### src/rtl/hammer_pkg.sv
// -----------------------------------------------------------------------------
// hammer_pkg
// Shared definitions for the rowhammer campaign controller:
//   - camp_state_t : campaign sequencer states
//   - ENG_FINISH   : engine state code that marks a completed run
//   - insert_row() : overwrites the row field of an address
// -----------------------------------------------------------------------------
package hammer_pkg;

  localparam int unsigned MAX_ADDR_W = 64;

  localparam logic [3:0] ENG_FINISH = 4'd5;

  typedef enum logic [2:0] {
    ST_IDLE,
    ST_LAUNCH,
    ST_RUN,
    ST_CAPTURE,
    ST_REPORT,
    ST_NEXT,
    ST_DONE
  } camp_state_t;

  // Replace addr[pos +: width] with the low bits of row. A width of 64 wraps
  // the shifted one to zero, so the mask still comes out all-ones.
  function automatic logic [MAX_ADDR_W-1:0] insert_row(
    input logic [MAX_ADDR_W-1:0] addr,
    input logic [MAX_ADDR_W-1:0] row,
    input int unsigned           pos,
    input int unsigned           width
  );
    logic [MAX_ADDR_W-1:0] mask;
    mask = ((64'd1 << width) - 64'd1) << pos;
    return (addr & ~mask) | ((row << pos) & mask);
  endfunction

endpackage

### src/rtl/hammer_watchdog.sv
// -----------------------------------------------------------------------------
// hammer_watchdog
// Loadable cycle counter that stops at a terminal value.
// Ports:
//   i_clk, i_reset_n : clock, asynchronous active-low reset
//   i_clr            : synchronous clear to zero (highest priority)
//   i_load/i_load_value : synchronous load
//   i_en             : count enable
//   o_term           : counter equals TERMINAL
// -----------------------------------------------------------------------------
module hammer_watchdog #(
  parameter int unsigned          WIDTH    = 32,
  parameter logic [WIDTH-1:0]     TERMINAL = '1
) (
  input  logic             i_clk,
  input  logic             i_reset_n,
  input  logic             i_clr,
  input  logic             i_load,
  input  logic [WIDTH-1:0] i_load_value,
  input  logic             i_en,
  output logic             o_term
);

  localparam logic [WIDTH-1:0] ONE = {{(WIDTH-1){1'b0}}, 1'b1};

  logic [WIDTH-1:0] r_count;
  logic             w_term;

  assign w_term = (r_count == TERMINAL);
  assign o_term = w_term;

  // Holding at the terminal value keeps o_term asserted instead of wrapping.
  always_ff @(posedge i_clk or negedge i_reset_n) begin
    if (!i_reset_n) begin
      r_count <= '0;
    end else if (i_clr) begin
      r_count <= '0;
    end else if (i_load) begin
      r_count <= i_load_value;
    end else if (i_en && !w_term) begin
      r_count <= r_count + ONE;
    end
  end

endmodule

### src/rtl/hammer_campaign_ctrl.sv
// -----------------------------------------------------------------------------
// hammer_campaign_ctrl
// Walks the rowhammer engine across rows i_row_first..i_row_last, restarting
// it per row, waiting for FINISH (or a watchdog timeout), capturing the flip
// tally, offering each result over a valid/ready handshake and keeping
// campaign totals (saturating sum, maximum and the row that produced it).
//
// Build option: HAMMER_CAMPAIGN_INVERT_EN -- when defined every row runs twice,
// first with the pattern and then with its inverse; both results carry the
// same row.
//
// Ports:
//   i_clk, i_reset_n          clock, asynchronous active-low reset
//   i_start, i_abort          campaign start pulse, abort level
//   i_base_address, i_row_first, i_row_last, i_pattern, i_count  config
//   o_eng_reset, o_eng_address, o_eng_pattern, o_eng_count       engine drive
//   i_eng_state, i_eng_flip_count                                engine status
//   o_res_valid, i_res_ready, o_res_row, o_res_flips, o_res_timeout  results
//   o_busy, o_done, o_cfg_err, o_aborted                         status
//   o_total_flips, o_max_flips, o_max_row                        totals
// -----------------------------------------------------------------------------
import hammer_pkg::*;

module hammer_campaign_ctrl #(
  parameter int unsigned ADDR_WIDTH = 64,
  parameter int unsigned WORD_WIDTH = 64,
  parameter int unsigned ROW_WIDTH  = 12,
  parameter int unsigned ROW_POS    = 10,
  parameter logic [31:0] TIMEOUT    = 32'd16777215
) (
  input  logic                  i_clk,
  input  logic                  i_reset_n,
  input  logic                  i_start,
  input  logic                  i_abort,
  input  logic [ADDR_WIDTH-1:0] i_base_address,
  input  logic [ROW_WIDTH-1:0]  i_row_first,
  input  logic [ROW_WIDTH-1:0]  i_row_last,
  input  logic [WORD_WIDTH-1:0] i_pattern,
  input  logic [31:0]           i_count,
  output logic                  o_eng_reset,
  output logic [ADDR_WIDTH-1:0] o_eng_address,
  output logic [WORD_WIDTH-1:0] o_eng_pattern,
  output logic [31:0]           o_eng_count,
  input  logic [3:0]            i_eng_state,
  input  logic [63:0]           i_eng_flip_count,
  output logic                  o_res_valid,
  input  logic                  i_res_ready,
  output logic [ROW_WIDTH-1:0]  o_res_row,
  output logic [63:0]           o_res_flips,
  output logic                  o_res_timeout,
  output logic                  o_busy,
  output logic                  o_done,
  output logic                  o_cfg_err,
  output logic                  o_aborted,
  output logic [63:0]           o_total_flips,
  output logic [63:0]           o_max_flips,
  output logic [ROW_WIDTH-1:0]  o_max_row
);

  localparam logic [ROW_WIDTH-1:0] ROW_ONE = {{(ROW_WIDTH-1){1'b0}}, 1'b1};

  camp_state_t r_state, w_state_next;

  logic                  r_launch_cnt;
  logic                  r_phase;        // 1 = inverted-pattern run of the row
  logic                  r_run_timeout;
  logic [ADDR_WIDTH-1:0] r_base;
  logic [ROW_WIDTH-1:0]  r_row_last, r_cur_row, r_res_row, r_max_row;
  logic [WORD_WIDTH-1:0] r_pattern;
  logic [31:0]           r_count;
  logic [63:0]           r_res_flips, r_total, r_max_flips;
  logic                  r_res_timeout, r_cfg_err, r_aborted;

  logic                  w_start_take, w_range_bad, w_abort_now, w_eng_finish;
  logic                  w_wd_term, w_wd_clr, w_wd_en;
  logic [63:0]           w_flips;
  logic [64:0]           w_sum;
  logic [MAX_ADDR_W-1:0] w_addr_full;

  hammer_watchdog #(
    .WIDTH    (32),
    .TERMINAL (TIMEOUT)
  ) u_watchdog (
    .i_clk        (i_clk),
    .i_reset_n    (i_reset_n),
    .i_clr        (w_wd_clr),
    .i_load       (1'b0),
    .i_load_value ('0),
    .i_en         (w_wd_en),
    .o_term       (w_wd_term)
  );

  assign w_eng_finish = (i_eng_state == ENG_FINISH);
  assign w_range_bad  = (i_row_last < i_row_first);
  assign w_start_take = i_start && ((r_state == ST_IDLE) || (r_state == ST_DONE));
  assign w_abort_now  = i_abort && (r_state != ST_IDLE) && (r_state != ST_DONE);
  assign w_flips      = r_run_timeout ? 64'd0 : i_eng_flip_count;
  assign w_sum        = {1'b0, r_total} + {1'b0, w_flips};
  assign w_addr_full  = insert_row(MAX_ADDR_W'(r_base), MAX_ADDR_W'(r_cur_row),
                                   ROW_POS, ROW_WIDTH);

  assign o_eng_address = w_addr_full[ADDR_WIDTH-1:0];
  assign o_eng_pattern = r_phase ? ~r_pattern : r_pattern;
  assign o_eng_count   = r_count;
  assign o_res_row     = r_res_row;
  assign o_res_flips   = r_res_flips;
  assign o_res_timeout = r_res_timeout;
  assign o_cfg_err     = r_cfg_err;
  assign o_aborted     = r_aborted;
  assign o_total_flips = r_total;
  assign o_max_flips   = r_max_flips;
  assign o_max_row     = r_max_row;

  always_comb begin
    w_state_next = r_state;
    o_eng_reset  = 1'b1;
    o_res_valid  = 1'b0;
    o_busy       = 1'b1;
    o_done       = 1'b0;
    w_wd_clr     = 1'b1;
    w_wd_en      = 1'b0;
    case (r_state)
      ST_IDLE: begin
        o_busy = 1'b0;
        if (i_start) w_state_next = w_range_bad ? ST_DONE : ST_LAUNCH;
      end
      ST_LAUNCH: begin
        if (r_launch_cnt) w_state_next = ST_RUN;
      end
      ST_RUN: begin
        o_eng_reset = 1'b0;
        w_wd_clr    = 1'b0;
        w_wd_en     = 1'b1;
        if (w_eng_finish || w_wd_term) w_state_next = ST_CAPTURE;
      end
      ST_CAPTURE: begin
        o_eng_reset  = 1'b0;
        w_state_next = ST_REPORT;
      end
      ST_REPORT: begin
        o_eng_reset = 1'b0;
        o_res_valid = 1'b1;
        if (i_res_ready) w_state_next = ST_NEXT;
      end
      ST_NEXT: begin
        o_eng_reset = 1'b0;
`ifdef HAMMER_CAMPAIGN_INVERT_EN
        if (!r_phase) w_state_next = ST_LAUNCH;
        else
`endif
        if (r_cur_row == r_row_last) w_state_next = ST_DONE;
        else                         w_state_next = ST_LAUNCH;
      end
      ST_DONE: begin
        o_busy = 1'b0;
        o_done = 1'b1;
        if (i_start) w_state_next = w_range_bad ? ST_DONE : ST_LAUNCH;
      end
      default: w_state_next = ST_IDLE;
    endcase
    // A transfer accepted in the same cycle has already happened; abort still
    // wins the next state.
    if (w_abort_now) w_state_next = ST_DONE;
  end

  always_ff @(posedge i_clk or negedge i_reset_n) begin
    if (!i_reset_n) begin
      r_state       <= ST_IDLE;
      r_launch_cnt  <= 1'b0;
      r_phase       <= 1'b0;
      r_run_timeout <= 1'b0;
      r_base        <= '0;
      r_row_last    <= '0;
      r_cur_row     <= '0;
      r_pattern     <= '0;
      r_count       <= '0;
      r_res_row     <= '0;
      r_res_flips   <= '0;
      r_res_timeout <= 1'b0;
      r_cfg_err     <= 1'b0;
      r_aborted     <= 1'b0;
      r_total       <= '0;
      r_max_flips   <= '0;
      r_max_row     <= '0;
    end else begin
      r_state      <= w_state_next;
      // Two-cycle LAUNCH: the flag is set on the first cycle only.
      r_launch_cnt <= (r_state == ST_LAUNCH) && !r_launch_cnt;

      if (w_start_take) begin
        r_base        <= i_base_address;
        r_row_last    <= i_row_last;
        r_pattern     <= i_pattern;
        r_count       <= i_count;
        r_cur_row     <= i_row_first;
        r_phase       <= 1'b0;
        r_cfg_err     <= w_range_bad;
        r_aborted     <= 1'b0;
        r_total       <= '0;
        r_max_flips   <= '0;
        r_max_row     <= '0;
        r_res_row     <= '0;
        r_res_flips   <= '0;
        r_res_timeout <= 1'b0;
      end

      if (r_state == ST_LAUNCH) r_run_timeout <= 1'b0;
      // FINISH takes priority over a watchdog expiring in the same cycle.
      if ((r_state == ST_RUN) && w_wd_term && !w_eng_finish) r_run_timeout <= 1'b1;

      if (r_state == ST_CAPTURE) begin
        r_res_row     <= r_cur_row;
        r_res_flips   <= w_flips;
        r_res_timeout <= r_run_timeout;
        r_total       <= w_sum[64] ? '1 : w_sum[63:0];
        // Strict compare: equal tallies keep the earlier row.
        if (w_flips > r_max_flips) begin
          r_max_flips <= w_flips;
          r_max_row   <= r_cur_row;
        end
      end

      if ((r_state == ST_NEXT) && (w_state_next == ST_LAUNCH)) begin
`ifdef HAMMER_CAMPAIGN_INVERT_EN
        if (!r_phase) begin
          r_phase <= 1'b1;
        end else begin
          r_phase   <= 1'b0;
          r_cur_row <= r_cur_row + ROW_ONE;
        end
`else
        r_cur_row <= r_cur_row + ROW_ONE;
`endif
      end

      if (w_abort_now) r_aborted <= 1'b1;
    end
  end

endmodule
### config.mk
export PLATFORM = ihp-sg13g2
export DESIGN_NAME = hammer_campaign_ctrl
export DESIGN_NICKNAME = d
export VERILOG_FILES = /design/src/rtl/hammer_pkg.sv /design/src/rtl/hammer_watchdog.sv /design/src/rtl/hammer_campaign_ctrl.sv
export SDC_FILE = /design/constraint.sdc
export NUM_CORES = 1
export LEC_CHECK = 0
export ABC_CLOCK_PERIOD_IN_PS = 4100
export BUFFER_PORTS_ARGS = -buffer_cell sg13g2_buf_2
export CAP_MARGIN = 40
export CORE_MARGIN = 25
export CORE_UTILIZATION = 30
export CTS_CLUSTER_DIAMETER = 200
export DETAILED_ROUTE_END_ITERATION = 8
export GPL_TIMING_DRIVEN = 0
export HOLD_SLACK_MARGIN = 0.06
export PLACE_DENSITY = 0.48
export SLEW_MARGIN = 20
export SYNTH_ARGS = -nofsm -noshare
export SYNTH_HDL_FRONTEND = slang
export SYNTH_HIERARCHICAL = 1
export SYNTH_SLANG_ARGS = --single-unit
### constraint.sdc
create_clock -name i_clk -period 4.1 [get_ports i_clk]
set_input_delay 0.82 -clock i_clk [delete_from_list [all_inputs] [get_ports i_clk]]
set_output_delay 0.82 -clock i_clk [all_outputs]
set_load 0.02 [all_outputs]
==> out/qor.yml, run 1 <==
layout:
  multi_input_area_um2: 23700
  final_core_util_pct: 37.1
  regArea_um2: 21000
  drive_gt1_share_pct: 19.8
  n_antenna_cell: 0
  final_net_count: 4482
  fillers: 10593
  post-route-cell-area_um2: 59800
  syn_to_final_growth_pct: 22.7
route:
  drc_errors: 0
  wl_metal4_mm: 7.20
  dr.pass1.iters: 5
  postRouteAntennaNets: 0
  finalWirelength_mm: 185
  metal3_length_mm: 84.6
  drt_iter0_markers: 1987
  viasPerCell: 6.52
  num_vias: 27550
  routedWlPerCell_um: 43.7
  route.layer.metal2.wl_mm: 92.5
sta:
  fin_skew_ns: 0.0172
  period_needed_ns: 4.01
  finalHoldViolCount: 0
  setup_violations: 0
  slew_headroom_pct: 79.3
  fmax_ghz: 0.249
  hold_slack_ns: 0.265
  drv_fanout: 0
  drv_slew: 0
  fin_crit_sh_pct: 97.9
  worstMarginPinSlew_ns: 0.519
  tns_ns: 0
pwr:
  pwr-share-comb_pct: 36.0
  p_total_mw: 17.8
  peakVddDrop_uv: 5320
  netSwitchingPower_mw: 5.76
  intPower_mw: 12.1
  power_density_nw_per_um2: 298
  switching_share_pct: 32.3
  pwr-share-clk_pct: 20.7
  seq_power_share_pct: 43.3
  leakage_nw: 6630
global_route:
  grt_max_degree: 11
  grt_overflow_total: 0
  grt_pass1_vias: 27423
  grt_usage_pct: 11.2
  antenna_found_initial: 2
  grt_pass1_wl_mm: 248
die:
  initial_core_util_pct: 30.2
  io_pins: 640
  design.die.area_um2: 205000
  die_w_um: 453
  rows: 106
  tap-cell-count: 0
  die_h_um: 453
  core_area_um2: 161000
placed_design:
  hpwlAfterDp_mm: 152
  place_congestion: 0.553
  portBuffers: 574
  dpl_cell_area_um2: 56100
min_path:
  hold_path_class: "register to register"
yosys:
  synthTopCellsByArea: "dfrbpq_1 (43%), o21ai_1 (9.0%), mux2_1 (6.0%)"
  ys_top_cells_by_count: "o21ai_1 (481), dfrbpq_1 (428), nand2_1 (350), buf_1 (236), nor2_1 (207)"
  synth_seq_cells: 428
  yosysMostFrequentCell: "o21ai_1"
  yosysWarnings: 4
  yosysSeqAreaShare_pct: 43.1
  synth_flop_cell: "dfrbpq_1"
  synth_top_cell_area_share_pct: 43.1
  synth.distinct_cells: 40
  syn_avg_cell_area_um2: 14.9
  syn_inst: 3271
  yosys.area.top_type: "dfrbpq_1"
  syn_area_um2: 48700
critical_path:
  critical_path_class: "primary input to register"
  r2r_setup_slack_ns: 0.20
  end_kind: "register"
  worstSetupStartpointType: "primary input"
  path_max_fanout: 8
  cp.required_ns: 4.24
  path_cells: "buf_2 > buf_4 > buf_1 > nor2b_1 > a22oi_1 > o21ai_1 > nand4_1 > nor4_2 > nor4_2 > buf_2 > or3_1 > and4_1 > buf_4 > o21ai_1 > a21o_2 > a21oi_2 > nor2_2 > buf_8 > buf_2 > buf_8 > buf_2 > o21ai_1 > a221oi_1"
  max_stage_delay_ns: 0.26
  arrival_ns: 4.15
  worst-path-buf-inv: 9
  crit_path_frequent_cell: "buf_2"
  cpMaxStageDelayCell: "nor4_2"
  critical_path.top_delay_family: "buffers and inverters"
cts:
  cts_hold_buf: 0
  cts_root_buffer: "buf_16"
  numCtsBuffers: 63
  cts_buffer_depth: 3
  clkSinkCount: 428
  cts_tree: "built"
  clock_latency_ns: 0.32
  cts.htree.levels: 3
  path_clk_slew_ns: 0.03
outcome:
  outcome: "complete, no violations"
flow_run:
  drv_cap: 0
## per-layer routing
metal   GRT usage (%)  vias up  part of all wire (%)
Metal1              -    13417                     -
Metal2           26.5    13289                    50
Metal3           18.5      820                    46
Metal4          0.406       24                   3.9
Metal5         0.0580        -                  0.21
## power groups by stage
stage	sequential [mW]	combinational [mW]	clock, mW
3_3_place_gp	7.86	5.87	0
6_report	7.72	6.42	3.70
2_1_floorplan	8.29	2.68	0
4_1_cts	7.72	6.39	3.70
3_5_place_dp	7.76	6.18	0
5_1_grt	7.82	6.93	3.85
## layout make-up
cell class / count / area share (%)
buffer: 338 / 5.46
clock inverter: 1 / 0.0182
tie: 33 / 0.401
clock buffer: 65 / 4.93
inverter: 169 / 1.56
sequential: 428 / 35.1
multi-input combinational: 2335 / 39.6
timing repair buffer: 857 / 12.9
## worst paths after layout
kind                                       from                endpoint  cells past startpoint
min reg2reg                        r_launch_cnt            r_launch_cnt                      1
max reg2reg                       r_run_timeout            o_max_row[9]                     33
min                                r_launch_cnt            r_launch_cnt                      1
min in group asynchronous             i_reset_n  u_watchdog/r_count[11]                      4
max                        i_eng_flip_count[17]       o_total_flips[11]                     23
max in group asynchronous             i_reset_n         o_res_flips[36]                      7
## worst reg2reg max path, delay by kind of cell, from the launching register on
kind                   cells  stage delay (ns)
AND/OR/NAND/NOR            1             0.21
buffers and inverters     27             2.79
AO/OA/AOI/OAI              5             0.58
flip-flops                 1             0.18
## cells by family (layout without fill, tap and decap cells)
logic type	count (synthesis)	in the layout	share of synthesized area [%]
simple gates	1204	1204	21.4
compound gates	842	842	17.3
buf+inv	507	1430	8.45
flops	428	428	43.1
mux	162	162	6.04
xor+xnor	127	127	3.79
other cells	1	33	0.0149
## cells in the final DEF (no fill, tap or decap), types with 39 or more instances in the layout
| master | count |
|---|---|
| dfrbpq_1 | 428 |
| nor2b_1 | 93 |
| inv_1 | 167 |
| buf_8 | 55 |
| nand2_1 | 350 |
| nand2b_1 | 65 |
| a221oi_1 | 85 |
| nor2_1 | 207 |
| xor2_1 | 39 |
| o21ai_1 | 481 |
| buf_2 | 641 |
| buf_16 | 65 |
| nand3_1 | 135 |
| mux2_1 | 162 |
| xnor2_1 | 88 |
| buf_1 | 464 |
| nor3_1 | 69 |
| a22oi_1 | 87 |
| a21oi_1 | 146 |
| and2_1 | 115 |
## state kept, by name, indices dropped and copies added (netlist names)
name and count:
o_eng_count 32, r_pattern 64, u_watchdog/r_count 32, o_cfg_err 1
r_state 3, r_cur_row 12, o_max_row 12, r_launch_cnt 1
o_total_flips 64, o_res_row 12, r_base 52, o_res_flips 64
r_run_timeout 1, r_row_last 12, o_aborted 1, o_max_flips 64
o_res_timeout 1
## stage by stage
step,worst slack [ns],cells
2_1_floorplan,0.998,3303
3_3_place_gp,-2.84,3877
3_5_place_dp,-3.65,4145
4_1_cts,0.0143,4219
5_1_grt,-0.00449,4226
6_report,0.0875,4226
## timing repair
item                                    4_1_cts  5_1_grt
hold endpoints to repair                      0        0
gates resized for setup                      97       22
pin swaps                                     5       14
endpoints found under the setup margin      169      128
setup buffers                                 8        7
Power figures use the tool's default switching activity.
==> inputs of run 2 (changes only) <==
CTS_BUF_LIST = sg13g2_buf_8   (was not set)
==> run 2 against run 1 <==
Compared with the run above: flip-flop and latch count is the same; combinational power about the same; sequential share of layout area increased by 0.86 points; sequential power is essentially flat; via count down 0.11%; critical path depth is the same; design area shrank 2.4%.
==> out/qor.yml, run 2 (same netlist as run 1, synthesis figures left out) <==
outcome:
  outcome: "complete, no violations"
layout:
  layout_common_cells: "buf_2 (638), o21ai_1 (481), buf_1 (462)"
  drive_gt1_share_pct: 19.8
  layout.cells.non_filler: 4222
  fillers: 10705
  final_net_count: 4478
  post-route-cell-area_um2: 58300
  syn_to_final_growth_pct: 19.8
  n_antenna_cell: 0
  final_common_cell: "buf_2"
critical_path:
  path_cells: "buf_2 > buf_4 > buf_1 > nor2b_1 > a22oi_1 > o21ai_1 > nand4_1 > nor4_2 > nor4_2 > buf_2 > or3_1 > and4_1 > buf_4 > o21ai_1 > a21o_2 > a21oi_2 > nor2_2 > buf_8 > buf_2 > buf_8 > buf_2 > o21ai_1 > a221oi_1"
  crit_path_frequent_cell: "buf_2"
  r2r_cells: 29
  r2r_setup_slack_ns: 0.20
  arrival_ns: 4.15
  path_max_fanout: 8
  cpMaxStageDelayCell: "nor4_2"
  cp.required_ns: 4.29
  critical_path_class: "primary input to register"
  worstReg2RegEnd: "o_max_row[9]"
  end_kind: "register"
  worstSetupStartpointType: "primary input"
  max_stage_delay_ns: 0.26
  rr_startpoint: "r_run_timeout"
placed_design:
  hpwlAfterDp_mm: 152
  dp_cells: 4145
  portBuffers: 574
  dpl_cell_area_um2: 56100
  place_congestion: 0.553
pwr:
  power_density_nw_per_um2: 282
  peakVddDrop_uv: 7760
  leakage_nw: 6680
global_route:
  grt_max_degree: 11
  grt_overflow_total: 0
  grt_pass1_vias: 27410
  antenna_found_initial: 3
  grt_pass1_wl_mm: 248
  grt_usage_pct: 11.2
cts:
  path_clk_slew_ns: 0.04
  cts_buffer_depth: 3
  cts_tree: "built"
  clkSinkCount: 428
  numCtsBuffers: 63
  cts_hold_buf: 0
  clock_latency_ns: 0.36
  cts_root_buffer: "buf_8"
  cts.htree.levels: 3
sta:
  finalHoldViolCount: 0
  fin_skew_ns: 0.0216
  rsz0062_at_grt: "false"
  fmax_ghz: 0.253
  worstMarginPinSlew_ns: 0.526
  slew_headroom_pct: 79.0
  period_needed_ns: 3.96
  drv_fanout: 0
  setup_violations: 0
  fin_crit_sh_pct: 96.5
  drv_slew: 0
route:
  viasPerCell: 6.52
  dr.pass1.iters: 5
  drc_errors: 0
  drt_iter0_markers: 1999
  wl_metal4_mm: 7.37
  metal3_length_mm: 84.2
  route.layer.metal2.wl_mm: 92.4
  routedWlPerCell_um: 43.7
  postRouteAntennaNets: 0
  finalWirelength_mm: 185
  maxUsedRoutingLayer: "Metal5"
  num_vias: 27519
die:
  core_area_um2: 161000
  design.die.area_um2: 205000
  rows: 106
  die_h_um: 453
  initial_core_util_pct: 30.2
  io_pins: 640
  die_w_um: 453
  tap-cell-count: 0
min_path:
  hold_path_class: "register to register"
  hold_end: "r_launch_cnt"
  min_path_cells: 1
  hold_path.startpoint: "r_launch_cnt"
flow_run:
  drv_cap: 0
[run 2: cell types whose count changed in the layout (fill, tap and decap cells not counted), sizes merged]
| cell | change |
|---|---|
| buf | -4 |
[run 2: metal layers]
metal / track usage (%) / vias to the layer above
Metal4: 0.355 / 36
Metal5: 0.0960 / -
Metal2: 26.5 / 13240
Metal1: - / 13423
Metal3: 18.5 / 820
[run 2: cell type report]
class                      count  area [um^2]  share of cell area (%)
clock buffer                  65         1530                    2.63
buffer                       338         3260                    5.59
timing repair buffer         853         7710                    13.2
multi-input combinational   2335        23700                    40.6
tie                           33          240                   0.411
inverter                     169          931                    1.60
clock inverter                 1         10.9                  0.0187
sequential                   428        21000                    35.9
[run 2: through the flow]
step           hold slack [ns]  util [%]  total power [mW]  setup slack, ns  TNS [ns]
3_5_place_dp             0.256      34.8              13.9            -3.65   -472.52
3_3_place_gp             0.254      33.6              13.7            -2.84  -1116.47
4_1_cts                  0.266      36.1              16.5           0.0155         0
2_1_floorplan            0.242         -              11.0            0.998         0
5_1_grt                  0.275      36.2              17.2          0.00385         0
6_report                 0.267      36.2              16.5            0.145         0
[run 2: worst max-delay path: cells and delay by family]
family / cells / cell delay [ns]
AOI/OAI and AO/OA: 7 / 1.07
buffers and inverters: 9 / 1.14
and+or+nand+nor: 7 / 1.10
[run 2: how the worst max path moves through the flow]
| stage | start | end | slack, ns | depth (start not counted) |
|---|---|---|---|---|
| after floorplan | i_eng_flip_count[2] | o_total_flips[61] | 1.0 | 22 |
| after global placement | i_reset_n | r_base[6] | -2.84 | 1 |
| after detailed placement | r_run_timeout | o_max_flips[61] | -3.65 | 33 |
| after CTS | r_run_timeout | o_max_flips[8] | 0.02 | 31 |
| after global routing | r_run_timeout | o_max_flips[46] | 0.004 | 28 |
| final | i_eng_flip_count[17] | o_total_flips[46] | 0.14 | 23 |
[run 2: power breakdown]
group          switching [mW]  total (mW)  internal [mW]
Combinational            3.97        6.40           2.43
Clock                    1.18        2.36           1.17
Sequential              0.410        7.70           7.29
Total                    5.56        16.5           10.9
[run 2: timing repair]
action	in CTS	in global routing
setup endpoints to repair	169	127
gates resized for setup	97	23
gates cloned	0	0
pin swaps	5	11
setup buffers	7	4
